<file path="config.mk">
export PLATFORM = asap7
export DESIGN_NAME = i2c_slave_regs
export DESIGN_NICKNAME = d
export VERILOG_FILES = /design/src/rtl/i2c_pkg.sv /design/src/rtl/i2c_bus_sync.sv /design/src/rtl/i2c_slave_regs.sv
export SDC_FILE = /design/constraint.sdc
export NUM_CORES = 1
export LEC_CHECK = 0
export ABC_AREA = 1
export BUFFER_PORTS_ARGS = -buffer_cell BUFx2_ASAP7_75t_R
export CAP_MARGIN = 30
export CORE_ASPECT_RATIO = 1.5
export CORE_MARGIN = 1.2
export CORE_UTILIZATION = 51
export CORNER = TC
export CTS_BUF_LIST = BUFx8_ASAP7_75t_R
export DETAILED_ROUTE_END_ITERATION = 16
export PLACE_DENSITY = 0.72
export SLEW_MARGIN = 20
export SYNTH_ARGS = -nofsm -noshare
export SYNTH_HDL_FRONTEND = slang
export SYNTH_SLANG_ARGS = --single-unit
</file>
<file path="constraint.sdc">
# times in ps, capacitances in fF
create_clock -name clk -period 274 [get_ports clk]
set_input_delay 54.8 -clock clk [delete_from_list [all_inputs] [get_ports clk]]
set_output_delay 54.8 -clock clk [all_outputs]
set_load 2 [all_outputs]
</file>
<file path="src/rtl/i2c_pkg.sv">
package i2c_pkg;

  typedef enum logic [2:0] {
    IDLE,
    ADDR,
    ACK_ADDR,
    PTR,
    WRITE,
    READ,
    RACK,
    WAIT_STOP
  } i2c_state_e;

  localparam logic I2C_RW_WRITE = 1'b0;
  localparam logic I2C_RW_READ  = 1'b1;
  localparam logic I2C_ACK      = 1'b0;
  localparam logic I2C_NACK     = 1'b1;

  // Bit-counter values: 8 data bits shifted, then the 9th (ACK) slot is held.
  localparam logic [3:0] BITS_DONE = 4'd8;
  localparam logic [3:0] ACK_HELD  = 4'd9;

endpackage

</file>
<file path="src/rtl/i2c_bus_sync.sv">
module i2c_bus_sync #(
  parameter int unsigned SYNC_STAGES = 2
) (
  input  logic clk,
  input  logic rst,
  input  logic scl_i,
  input  logic sda_i,
  output logic sda_o,
  output logic scl_rise_o,
  output logic scl_fall_o,
  output logic start_o,
  output logic stop_o
);

  logic [SYNC_STAGES-1:0] scl_sync_q;
  logic [SYNC_STAGES-1:0] sda_sync_q;
  logic                   scl_prev_q;
  logic                   sda_prev_q;
  logic                   scl_s;
  logic                   sda_s;

  always_ff @(posedge clk) begin
    if (rst) begin
      scl_sync_q <= '1;
      sda_sync_q <= '1;
      scl_prev_q <= 1'b1;
      sda_prev_q <= 1'b1;
    end else begin
      scl_sync_q <= {scl_sync_q[SYNC_STAGES-2:0], scl_i};
      sda_sync_q <= {sda_sync_q[SYNC_STAGES-2:0], sda_i};
      scl_prev_q <= scl_sync_q[SYNC_STAGES-1];
      sda_prev_q <= sda_sync_q[SYNC_STAGES-1];
    end
  end

  assign scl_s = scl_sync_q[SYNC_STAGES-1];
  assign sda_s = sda_sync_q[SYNC_STAGES-1];

  assign sda_o      = sda_s;
  assign scl_rise_o = scl_s & ~scl_prev_q;
  assign scl_fall_o = ~scl_s & scl_prev_q;
  // SCL must be high on both samples so an SCL edge never aliases as START/STOP.
  assign start_o    = scl_s & scl_prev_q & sda_prev_q & ~sda_s;
  assign stop_o     = scl_s & scl_prev_q & ~sda_prev_q & sda_s;

endmodule

</file>
<file path="src/rtl/i2c_slave_regs.sv">
module i2c_slave_regs
  import i2c_pkg::*;
#(
  parameter logic [6:0]  DEV_ADDR    = 7'h50,
  parameter int unsigned REG_COUNT   = 16,
  parameter int unsigned SYNC_STAGES = 2
) (
  input  logic       clk,
  input  logic       rst,
  input  logic       scl_in,
  input  logic       sda_in,
  output logic       sda_out,
  output logic       busy,
  output logic       reg_wr_en,
  output logic [7:0] reg_wr_addr,
  output logic [7:0] reg_wr_data,
  input  logic [7:0] host_rd_addr,
  output logic [7:0] host_rd_data
);

  localparam int unsigned IDX_W = (REG_COUNT > 1) ? $clog2(REG_COUNT) : 1;

  logic sda_s;
  logic scl_rise;
  logic scl_fall;
  logic start_det;
  logic stop_det;

  i2c_bus_sync #(
    .SYNC_STAGES(SYNC_STAGES)
  ) u_sync (
    .clk       (clk),
    .rst       (rst),
    .scl_i     (scl_in),
    .sda_i     (sda_in),
    .sda_o     (sda_s),
    .scl_rise_o(scl_rise),
    .scl_fall_o(scl_fall),
    .start_o   (start_det),
    .stop_o    (stop_det)
  );

  i2c_state_e state_q;
  logic [3:0] bitcnt_q;
  logic [7:0] shift_q;
  logic       rw_q;
  logic [7:0] ptr_q;
  logic       sda_q;
  logic       busy_q;
  logic       wr_en_q;
  logic [7:0] wr_addr_q;
  logic [7:0] wr_data_q;
  logic [7:0] regs_q [REG_COUNT];
  logic [7:0] ptr_rd_data;

  function automatic logic in_range(input logic [7:0] idx);
    return 32'(idx) < REG_COUNT;
  endfunction

  always_comb begin
    ptr_rd_data  = 8'hFF;
    host_rd_data = 8'hFF;
    if (in_range(ptr_q))        ptr_rd_data  = regs_q[ptr_q[IDX_W-1:0]];
    if (in_range(host_rd_addr)) host_rd_data = regs_q[host_rd_addr[IDX_W-1:0]];
  end

  // Bank commits one clk after the strobe so a same-cycle host read sees the old byte.
  always_ff @(posedge clk) begin
    if (rst) begin
      for (int unsigned i = 0; i < REG_COUNT; i++) regs_q[i] <= '0;
    end else if (wr_en_q) begin
      regs_q[wr_addr_q[IDX_W-1:0]] <= wr_data_q;
    end
  end

  always_ff @(posedge clk) begin
    if (rst) begin
      state_q   <= IDLE;
      bitcnt_q  <= '0;
      shift_q   <= '0;
      rw_q      <= I2C_RW_WRITE;
      ptr_q     <= '0;
      sda_q     <= 1'b1;
      busy_q    <= 1'b0;
      wr_en_q   <= 1'b0;
      wr_addr_q <= '0;
      wr_data_q <= '0;
    end else begin
      wr_en_q <= 1'b0;
      if (start_det) begin
        state_q  <= ADDR;
        busy_q   <= 1'b1;
        bitcnt_q <= '0;
        sda_q    <= 1'b1;
      end else if (stop_det) begin
        state_q <= IDLE;
        busy_q  <= 1'b0;
        sda_q   <= 1'b1;
      end else begin
        case (state_q)
          IDLE, WAIT_STOP: sda_q <= 1'b1;

          ADDR: begin
            if (scl_rise && bitcnt_q < BITS_DONE) begin
              shift_q  <= {shift_q[6:0], sda_s};
              bitcnt_q <= bitcnt_q + 4'd1;
            end else if (scl_fall && bitcnt_q == BITS_DONE) begin
              rw_q     <= shift_q[0];
              bitcnt_q <= '0;
              if (shift_q[7:1] == DEV_ADDR) begin
                sda_q   <= I2C_ACK;
                state_q <= ACK_ADDR;
              end else begin
                sda_q   <= I2C_NACK;
                state_q <= WAIT_STOP;
              end
            end
          end

          ACK_ADDR: begin
            if (scl_fall) begin
              bitcnt_q <= '0;
              if (rw_q == I2C_RW_READ) begin
                shift_q <= ptr_rd_data;
                sda_q   <= ptr_rd_data[7];
                state_q <= READ;
              end else begin
                sda_q   <= 1'b1;
                state_q <= PTR;
              end
            end
          end

          PTR, WRITE: begin
            if (scl_rise && bitcnt_q < BITS_DONE) begin
              shift_q  <= {shift_q[6:0], sda_s};
              bitcnt_q <= bitcnt_q + 4'd1;
            end else if (scl_fall && bitcnt_q == BITS_DONE) begin
              sda_q    <= I2C_ACK;
              bitcnt_q <= ACK_HELD;
              if (state_q == PTR) begin
                ptr_q <= shift_q;
              end else begin
                if (in_range(ptr_q)) begin
                  wr_en_q   <= 1'b1;
                  wr_addr_q <= ptr_q;
                  wr_data_q <= shift_q;
                end
                ptr_q <= ptr_q + 8'd1;
              end
            end else if (scl_fall && bitcnt_q == ACK_HELD) begin
              sda_q    <= 1'b1;
              bitcnt_q <= '0;
              state_q  <= WRITE;
            end
          end

          READ: begin
            if (scl_fall) begin
              if (bitcnt_q == 4'd7) begin
                sda_q    <= 1'b1;
                bitcnt_q <= '0;
                state_q  <= RACK;
              end else begin
                sda_q    <= shift_q[6];
                shift_q  <= {shift_q[6:0], 1'b0};
                bitcnt_q <= bitcnt_q + 4'd1;
              end
            end
          end

          RACK: begin
            if (scl_rise) begin
              if (sda_s == I2C_NACK) state_q <= WAIT_STOP;
              else                   ptr_q   <= ptr_q + 8'd1;
            end else if (scl_fall) begin
              shift_q  <= ptr_rd_data;
              sda_q    <= ptr_rd_data[7];
              bitcnt_q <= '0;
              state_q  <= READ;
            end
          end

          default: begin
            state_q <= IDLE;
            sda_q   <= 1'b1;
          end
        endcase
      end
    end
  end

  assign sda_out     = sda_q;
  assign busy        = busy_q;
  assign reg_wr_en   = wr_en_q;
  assign reg_wr_addr = wr_addr_q;
  assign reg_wr_data = wr_data_q;

endmodule

</file>
==> run summary, run 1 <==
• 2 — deepest clock path buffer count
• 52.79 um2 — storage element area
• 1332 — number of instances in the synthesized netlist
• 14640 nW/um2 — P per Cell Area
• 119.0% — Tcrit/Tclk final
• 219 ps — required time of the critical path
• 0.1193 um2 — average instance area after synthesis
• 92.12 um2 — multi-input logic area
• 69 ps — max incr delay on CP
• 24.02 um — Die Span Y
• 181 — clock sinks
• 0 — count of antenna diodes in the layout
• 26.49% — fraction of final layout cells with drive strength greater than 1
• 1344 — synthesized net count
• 51.86% — initial cell density of the core
• 7.447 — via density per instance
• 178.6 nW — LEAKAGE
• -52.02 ps — slack of the critical path
• BUFx8 — Clock Tree Root
• INVx1 — most common cell after layout, fill and taps aside
• 0 — post-detailed-route DRC marker count
• 39 — number of top-level design ports
• 16.81 um — die width
• 182.6 um2 — area of all placed cells without fillers
• 17 — total clock buffers created by CTS
• 3.067 GHz — highest clock rate
• regs_q[12][2] — startpoint of the worst setup timing path
• 2265 um — wire length on M3
• 6.356 ps — Worst Skew
• 227 — Iter 0 DRT Violations
• 58 — largest net degree at the start of global routing
• 1273 um — M2 wire length
• 12.06k — routed vias
• 171.5 um2 — Placement Cell Area
• 136.5 ps — Least-Margin Pin Slew
• 350 um — WL M4
• 306.4 um2 — core outline area
• 1685 — Filler Cell Count
• 326.0 ps — minimum period implied by the final worst setup slack
• 403.8 um2 — die area
• scl_in — hold path startpoint
• 4 — number of iterations in the first detailed-routing pass
• 14.94% — Area growth syn-to-layout
• state_q[0] — worst reg2reg path startpoint
• 1619 — Cell Count, Final, Fillers Out
• DFFHQNx1 — worst-path cell with the longest stage delay
• 0 — MaxCap Viol Count
• 0 — GRT overflow
• 59.60% — final cell utilization of the core
• output port — CP endpoint kind
• 38 — Port Buffers
• 2.476 um — average routed wire per standard cell
• 271 ps — Critical Path AT
• 31 — final setup violation count
• 0.002673 W — final total power
• setup timing — violations in the final reports
• AO21x1 -> AO21x1 -> NAND2x1 -> OA21x2 -> AOI21x1 -> NAND2x1 -> BUFx3 — chain of cells forming the critical path
• 0 — max-slew violation count
• 158.9 um2 — combined area of all synthesized cells
• 4 — H-tree depth
• 68 ps — worst-skew pair later-pin latency
• register — crit start category
• in -> reg — class of the worst hold path
• 3 — Crit Path Max Fanout
• 11.86% — global-route usage over all layers
• 2940 um — Detailed Place HPWL
• 0 — final hold violations
• INVx1, DFFHQNx1, AO21x1, NAND2x1, AO22x1 — commonest non-fill, non-tap cells in the layout
• 4009 um — overall routed net length
• finished, violations left — run status
• 57.33% — relative slew slack
• reg -> out — type of the setup path with the least slack
• 21 ps — clock transition at the register clock pins on the worst setup and hold paths after CTS
• built — TritonCTS clock tree
• 1460 — Final nets
• 181 — flip-flop and latch count after synthesis
• 1 — Synth Warn #
• 33.22% — share of synthesized area occupied by flip-flops and latches
• 6017 uV — VDD IR-drop max
• true — setup repair after global routing missed its margin
• 0 — hold buffers post-CTS
• 0 — post-detailed-route count of antenna-violating nets
• 79 — count of standard-cell rows
• 35 — number of different library cells in the post-synthesis netlist
• 5989 um — wire length of the first global-routing pass
• 0.6078 — GPL Wtd Cong
• 1555 — cell count after placement
• 11.07k — via count of the first global-routing pass
synthesized netlist by cell type (all sizes together):
master	number	area share (%)
INV	198	5.7
NOR2	94	5.4
AND3	28	1.5
OR4	1	0.064
NOR3	12	1.3
BUF	90	4.6
XOR2	5	0.50
OR3	11	0.61
AND4	3	0.19
AOI21	95	7.0
AND2	15	0.83
NAND2	161	9.2
OA211	1	0.073
DFFHQN	181	33
OAI21	38	2.8
AO21	175	9.7
AND5	1	0.073
AO22	128	11
NAND3	12	1.3
AOI211	3	0.33
OA21	78	5.0
OR2	2	0.11
area by class of cell:
cell class                      count  share of cell area [%]
Clock buffer                       17                   1.629
Clock inverter                     15                   1.285
Inverter                          198                   5.030
Multi-Input combinational cell    863                   50.44
Sequential cell                   181                   28.91
Tap cell                          158                   2.523
Timing Repair Buffer              186                   10.14
Timing Repair inverter              1                 0.03992
worst max-delay path: cells and delay by family (launching register included):
family,cells,cell delay [ps]
AOI/OAI and AO/OA,4,88
DFF,1,69
buffers and inverters,1,20
and+or+nand+nor,2,24
where the power goes:
group	internal, W	switching (W)
Clock	0.000249	0.000339
Combinational	0.000485	0.000730
Sequential	0.000838	0.0000317
Total	0.00157	0.00110
through the flow:
stage	hold slack, ps	worst slack (ps)	TNS, ps
2_1_floorplan	45.68	-15.32	-289.5
4_1_cts	4.985	-53.90	-396.1
3_3_place_gp	46.13	-41.60	-371.5
5_1_grt	3.319	-64.42	-823.1
6_report	8.288	-52.02	-445.7
3_5_place_dp	46.77	-43.45	-431.8
routing by layer:
layer | vias to the layer above | global-route usage (%) | share of wire (%)
M4 | 88 | 2.387 | 8.7
M2 | 6583 | 23.41 | 32
M6 | 4 | 0.01542 | 0
M5 | 4 | 3.481 | 2.8
M1 | 4667 | - | -
M3 | 711 | 27.49 | 56
M7 | - | 0.1102 | 0.17
repair_timing:
item	in CTS	in global routing
pin swaps	18	54
cloned	1	2
endpoints found under the setup margin	33	49
gates resized for setup	13	45
setup buffers	14	15
logic make-up after synthesis:
kind of cell,count (synthesis),synth area share (%)
buf+inv,288,10.24
flops,181,33.22
compound gates,518,35.40
xor+xnor,5,0.5047
simple gates,340,20.63
path summary, 6_finish.rpt:
| kind | end | slack [ps] | cells after the start |
|---|---|---|---|
| worst min register to register | u_sync.sda_sync_q[1] | 46 | 1 |
| worst min-delay path | u_sync.scl_sync_q[0] | 8 | 2 |
| worst max-delay path | host_rd_data[2] | -52 | 7 |
| worst max register to register | shift_q[1] | -12 | 11 |
sequential cells by signal, summed over array words and instances, names as in the netlist, named ones only:
| register | flops |
|---|---|
| busy | 1 |
| ptr_q | 8 |
| shift_q | 8 |
| u_sync.scl_prev_q | 1 |
| u_sync.sda_sync_q | 2 |
| u_sync.sda_prev_q | 1 |
| reg_wr_data | 8 |
| u_sync.scl_sync_q | 2 |
| regs_q | 128 |
| bitcnt_q | 4 |
| sda_out | 1 |
| reg_wr_en | 1 |
| reg_wr_addr | 8 |
| state_q | 3 |
| rw_q | 1 |
No activity file was read; power rests on OpenSTA's default activity.
==> inputs of run 2 (changes only) <==
Settings changed: PLACE_DENSITY 0.72 to 0.7.
Clock period 274 ps to 410 ps, I/O delays scaled along.
==> run summary, run 2 (synthesized netlist as in run 1, its figures left out) <==
• 38 — Port Buffers, unchanged
• 181 — clock sinks, unchanged
• compound AO/OA/AOI/OAI gates — Top Family by Delay on Critical Path
• 2709 uV — VDD IR-drop max, -55%
• 2.614 GHz — highest clock rate
• 4 — H-tree depth, unchanged
• 7.557 — via density per instance, +1.5%
• 0 — post-detailed-route DRC marker count, unchanged
• 382.5 ps — minimum period implied by the final worst setup slack
• AO21x1 — worst-path cell with the longest stage delay
• 2 — deepest clock path buffer count, unchanged
• 66 ps — setup slack of the worst register-to-register path, +78 ps
• 11.25% — global-route usage over all layers, -0.62 points
• finished clean — run status
• 295 um — WL M4, -16%
• 2669 um — Detailed Place HPWL, -9.2%
• 221 — Iter 0 DRT Violations, -2.6%
• 22.9% — share of power burned in the clock network, +0.9 points
• 93.29% — Tcrit/Tclk final
• regs_q — register name with the most flops
• 16.81 um — die width, unchanged
• 41.2% — combinational share of power, -4.3 points
• 4.882% — Area growth syn-to-layout
• 0.001630 W — final total power, -39%
• 301 ps — Critical Path AT, +29 ps
• 0 — count of antenna diodes in the layout, unchanged
• 0 — quantity of gates resized following cts, -13
• 5711 um — wire length of the first global-routing pass, -4.6%
• 0 — count of buffers added by post-CTS timing repair for setup, -14
• host_rd_addr[0] — startpoint of the worst setup timing path
• 32 ps — max incr delay on CP, -37 ps
• 2.492 um — average routed wire per standard cell, +0.65%
• 306.4 um2 — core outline area, unchanged
• 35.9% — sequential power share, +3.4 points
• 0 — hold buffers post-CTS, unchanged
• 20 ps — clock transition at the register clock pins on the worst setup and hold paths after CTS, about the same
• 0 ps — setup total negative slack, +445.7 ps
• output port — CP endpoint kind
• 9783 nW/um2 — P per Cell Area, -33%
• 2071 um — wire length on M3, -8.6%
• 0 — GRT overflow, unchanged
• in -> out — type of the setup path with the least slack
• 0 — final setup violation count, -100%
• 403.8 um2 — die area, unchanged
• in -> reg — class of the worst hold path
• 24.02 um — Die Span Y, unchanged
• 17 — total clock buffers created by CTS, unchanged
• built — TritonCTS clock tree
• state_q[1] — worst reg2reg path startpoint
• 0 — MaxCap Viol Count, unchanged
• 0.5954 — GPL Wtd Cong, -2.0%
• shift_q[2] — Critical R2R Capture
• 0 — final hold violations, unchanged
• BUFx8 — Clock Tree Root
• 58 — largest net degree at the start of global routing, unchanged
• 39 — number of top-level design ports, unchanged
• false — setup repair after global routing missed its margin
• 79 — count of standard-cell rows, unchanged
• primary input — crit start category
• 1342 — Final nets, -8.1%
• 3741 um — overall routed net length, -6.7%
• 67 ps — worst-skew pair later-pin latency, -2 ps
• 40.39% — switch share, -0.77 points
• BUFx2 -> INVx1 -> BUFx10 -> AO21x1 -> AO21x1 -> NAND2x1 -> OA21x2 -> AOI21x1 -> NAND2x1 -> BUFx2 — chain of cells forming the critical path
• 10.47k — via count of the first global-routing pass, -5.5%
• 1307 um — M2 wire length, +2.7%
• 328 ps — required time of the critical path, +109 ps
• 4 — WP buf/inv, +3
• 0.0006585 W — net switching power of the design, -40%
• 8 — worst reg2reg path depth, -3
• 128 — flip-flop count of the largest register, all copies and words added, unchanged
• 148.4 nW — LEAKAGE, -17%
• 4.827 ps — Worst Skew, -1.530 ps
• 148.8 ps — Least-Margin Pin Slew, +12.30 ps
• 48 — Crit Path Max Fanout, +45
• 0 — max-slew violation count, unchanged
• 4 — number of iterations in the first detailed-routing pass, unchanged
• INVx1 — most common cell after layout, fill and taps aside
• 54.39% — final cell utilization of the core, -5.2 points
• 1469 — cell count after placement, -5.5%
• 1501 — Cell Count, Final, Fillers Out, -7.3%
• 0.0009715 W — Cell Int Power, -38%
• 11.34k — routed vias, -5.9%
• 10 — CP Depth, +3
• 17.50% — fraction of final layout cells with drive strength greater than 1, -9.0 points
• 0 — post-detailed-route count of antenna-violating nets, unchanged
• INVx1, DFFHQNx1, AO21x1, NAND2x1, AO22x1 — commonest non-fill, non-tap cells in the layout
• 53.49% — relative slew slack, -3.8 points
• 51.86% — initial cell density of the core, unchanged
• host_rd_data[5] — crit path capture
run 2: power by group through the flow:
| stage | sequential (W) | clock, W | combinational (W) |
|---|---|---|---|
| 6_report | 0.000586 | 0.000373 | 0.000671 |
| 5_1_grt | 0.000587 | 0.000390 | 0.000698 |
| 4_1_cts | 0.000587 | 0.000375 | 0.000670 |
| 3_5_place_dp | 0.000606 | 0 | 0.000668 |
| 3_3_place_gp | 0.000606 | 0 | 0.000665 |
| 2_1_floorplan | 0.000598 | 0 | 0.000597 |
run 2: worst min path at each step:
stage                                      end  depth (start not counted)                  from
after global routing      u_sync.sda_sync_q[0]                          2                sda_in
after detailed placement  u_sync.sda_sync_q[1]                          1  u_sync.sda_sync_q[0]
final                     u_sync.sda_sync_q[0]                          2                sda_in
after floorplan           u_sync.scl_sync_q[1]                          1  u_sync.scl_sync_q[0]
after global placement    u_sync.scl_sync_q[1]                          1  u_sync.scl_sync_q[0]
after CTS                 u_sync.sda_sync_q[0]                          2                sda_in
run 2: layout make-up:
class / count / area, um2
clock buffers: 20 / 3.499
clock inverters: 12 / 0.9477
fillers: 1631 / 139.7
inverters: 198 / 9.010
multi-input cells: 863 / 89.83
flip-flops and latches: 181 / 52.79
well taps: 158 / 4.607
repair buffers: 69 / 5.949
run 2: metal layers:
metal	part of all wire, %	track usage (%)	vias to the layer above
M1	-	-	4437
M2	35	23.55	6272
M3	55	25.92	576
M4	7.9	1.989	58
M5	1.8	2.340	0
M6	0	0	0
M7	0	0	-
run 2: metrics by stage:
step           worst slack [ps]  instance area (um2)  hold slack (ps)
5_1_grt                   20.13                166.6            29.97
3_3_place_gp              33.20                162.2            45.86
3_5_place_dp              32.19                162.2            46.32
4_1_cts                   31.65                166.6            33.52
2_1_floorplan             76.58                158.9            45.68
6_report                  27.50                166.6            36.01
==> inputs of run 3 (changes only) <==
Settings changed: CELL_PAD_IN_SITES_DETAIL_PLACEMENT from default to 0, CELL_PAD_IN_SITES_GLOBAL_PLACEMENT from default to 2, CORE_UTILIZATION 51 to 45, PLACE_DENSITY 0.7 to default, PLACE_DENSITY_LB_ADDON from default to 0.1, SETUP_SLACK_MARGIN from default to 50.0.
==> run summary, run 3 (synthesized netlist as in run 1, its figures left out) <==
• finished clean — run status
• 63 ps — setup slack of the worst register-to-register path, -4 ps
• 178 — Iter 0 DRT Violations, -19%
• 0 — post-detailed-route DRC marker count, unchanged
• 0 — post-detailed-route count of antenna-violating nets, unchanged
• 39 — number of top-level design ports, unchanged
• 0.5596 — GPL Wtd Cong, -6.0%
• BUFx8 — Clock Tree Root
• 328 ps — required time of the critical path, about the same
• 0 — final hold violations, unchanged
• 0 — max-slew violation count, unchanged
• 0 — count of antenna diodes in the layout, unchanged
• 17 — total clock buffers created by CTS, unchanged
• 2.813 GHz — highest clock rate, +7.6%
• 6224 um — wire length of the first global-routing pass, +9.0%
• 0 — GRT overflow, unchanged
• built — TritonCTS clock tree
• output port — CP endpoint kind
• 68 ps — worst-skew pair later-pin latency, about the same
• 6 — Crit Path Max Fanout, -88%
• 450.8 um2 — die area, +12%
• 154.9 nW — LEAKAGE, +4.4%
• 128 — flip-flop count of the largest register, all copies and words added, unchanged
• 209.4 ps — Least-Margin Pin Slew, +60.56 ps
• AO21x1 — worst-path cell with the longest stage delay
• 4 — H-tree depth, unchanged
• 20 ps — clock transition at the register clock pins on the worst setup and hold paths after CTS, about the same
• 9699 nW/um2 — P per Cell Area, -0.85%
• 0 ps — setup total negative slack, unchanged
• INVx1 — most common cell after layout, fill and taps aside
• 0 — MaxCap Viol Count, unchanged
• true — setup repair after global routing missed its margin
• 2.786 um — average routed wire per standard cell, +12%
• in -> out — type of the setup path with the least slack
• 17.74 um — die width, +5.5%
• AO21x1 — most numerous cell on the critical path
• INVx1, DFFHQNx1, AO21x1, NAND2x1, AO22x1 — commonest non-fill, non-tap cells in the layout
• BUFx12f -> INVx8 -> BUFx12f -> AO21x1 -> AO21x1 -> AO21x1 -> AO21x1 -> NAND2x1 -> BUFx3 — chain of cells forming the critical path
• 34.56% — relative slew slack, -19 points
• in -> reg — class of the worst hold path
• 45.84% — initial cell density of the core, -6.0 points
• 2659 uV — VDD IR-drop max, -1.8%
• 5.831 ps — Worst Skew, +1.005 ps
• 4260 um — overall routed net length, +14%
• 38 — Port Buffers, unchanged
• 31 ps — max incr delay on CP, about the same
• 346.6 um2 — core outline area, +13%
• 86.71% — Tcrit/Tclk final, -6.6 points
• 58 — largest net degree at the start of global routing, unchanged
• 11.26% — global-route usage over all layers, +0.015 points
• 4 — number of iterations in the first detailed-routing pass, unchanged
• 25.41 um — Die Span Y, +5.8%
• 18.74% — fraction of final layout cells with drive strength greater than 1, +1.2 points
• 11.66k — routed vias, +2.8%
• 2896 um — Detailed Place HPWL, +8.5%
• regs_q — register name with the most flops
• 84 — count of standard-cell rows, +6.3%
• 0 — hold buffers post-CTS, unchanged
• primary input — crit start category
• 49.24% — final cell utilization of the core, -5.1 points
• 274 ps — Critical Path AT, -27 ps
• 1977 — Filler Cell Count, +21%
• 355.5 ps — minimum period implied by the final worst setup slack, -26.97 ps
• 7.415% — Area growth syn-to-layout
• 10.34k — via count of the first global-routing pass, -1.2%
• 7.629 — via density per instance, +0.95%
• 1360 — Final nets, +1.3%
• 2 — deepest clock path buffer count, unchanged
• 181 — clock sinks, unchanged
• 0 — final setup violation count, unchanged
[run 3: cell types whose count changed in the layout (fill, tap and decap cells not counted), moves of 2 or more]
cell / change
INVx8: +2
INVx6: -2
BUFx4f: +4
AO21x1: -3
BUFx2: -9
AO21x2: +3
INVx1: +2
INVx2: -5
INVx4: +3
BUFx3: +14
BUFx12f: +8
BUFx8: +3
[run 3: area by class of cell]
class                      instances  area [um2]  area share, %
clock buffer                      22       3.849          2.255
clock inverter                    10      0.6853         0.4015
inverter                         198       9.215          5.399
timing repair buffer              87       9.331          5.468
sequential                       181       52.81          30.94
multi-input combinational        863       89.87          52.66
tap                              168       4.899          2.871
[run 3: worst max-delay path: cells and delay by family]
kind | cells | cell delay [ps]
AO/OA/AOI/OAI | 4 | 101
buffers and inverters | 4 | 66
AND/OR/NAND/NOR | 1 | 17
[run 3: power by group]
group | total [W] | switching (W) | internal, W
Combinational | 0.000687 | 0.000441 | 0.000245
Sequential | 0.000588 | 0.0000259 | 0.000562
Clock | 0.000381 | 0.000191 | 0.000189
Total | 0.00166 | 0.000659 | 0.000996
[run 3: metal layers]
layer / GRT usage, % / wire [um] / up-vias
M1: - / - / 4473
M2: 24.24 / 1630 / 6589
M3: 25.83 / 2304 / 551
M4: 1.743 / 259 / 51
M5: 2.035 / 65 / 0
M6: 0 / 0 / 0
M7: 0 / 0 / -
[run 3: repair_timing]
action,CTS,global route
setup buffers,0,9
resized for setup,38,20
endpoints found under the setup margin,8,13
gates cloned,7,2
pin swaps,6,22
[run 3: worst paths after layout]
check                        from              endpoint  depth (start not counted)
max reg2reg            state_q[0]            shift_q[5]                         10
max               host_rd_addr[0]       host_rd_data[1]                          9
min reg2reg  u_sync.sda_sync_q[0]  u_sync.sda_sync_q[1]                          1
min                        scl_in  u_sync.scl_sync_q[0]                          2
[run 3: per-stage QoR]
step	instances	worst slack [ps]	cell area, um2	total power [W]	hold WS, ps
finish	1529	54.47	170.7	0.001655	36.34
global route	1529	46.58	170.7	0.001704	31.42
CTS	1518	50.91	168.8	0.001657	33.43
detailed placement	1479	28.10	162.5	0.001283	47.32
global placement	1479	29.12	162.5	0.001284	47.23
floorplan	1332	76.58	158.9	0.001195	45.68
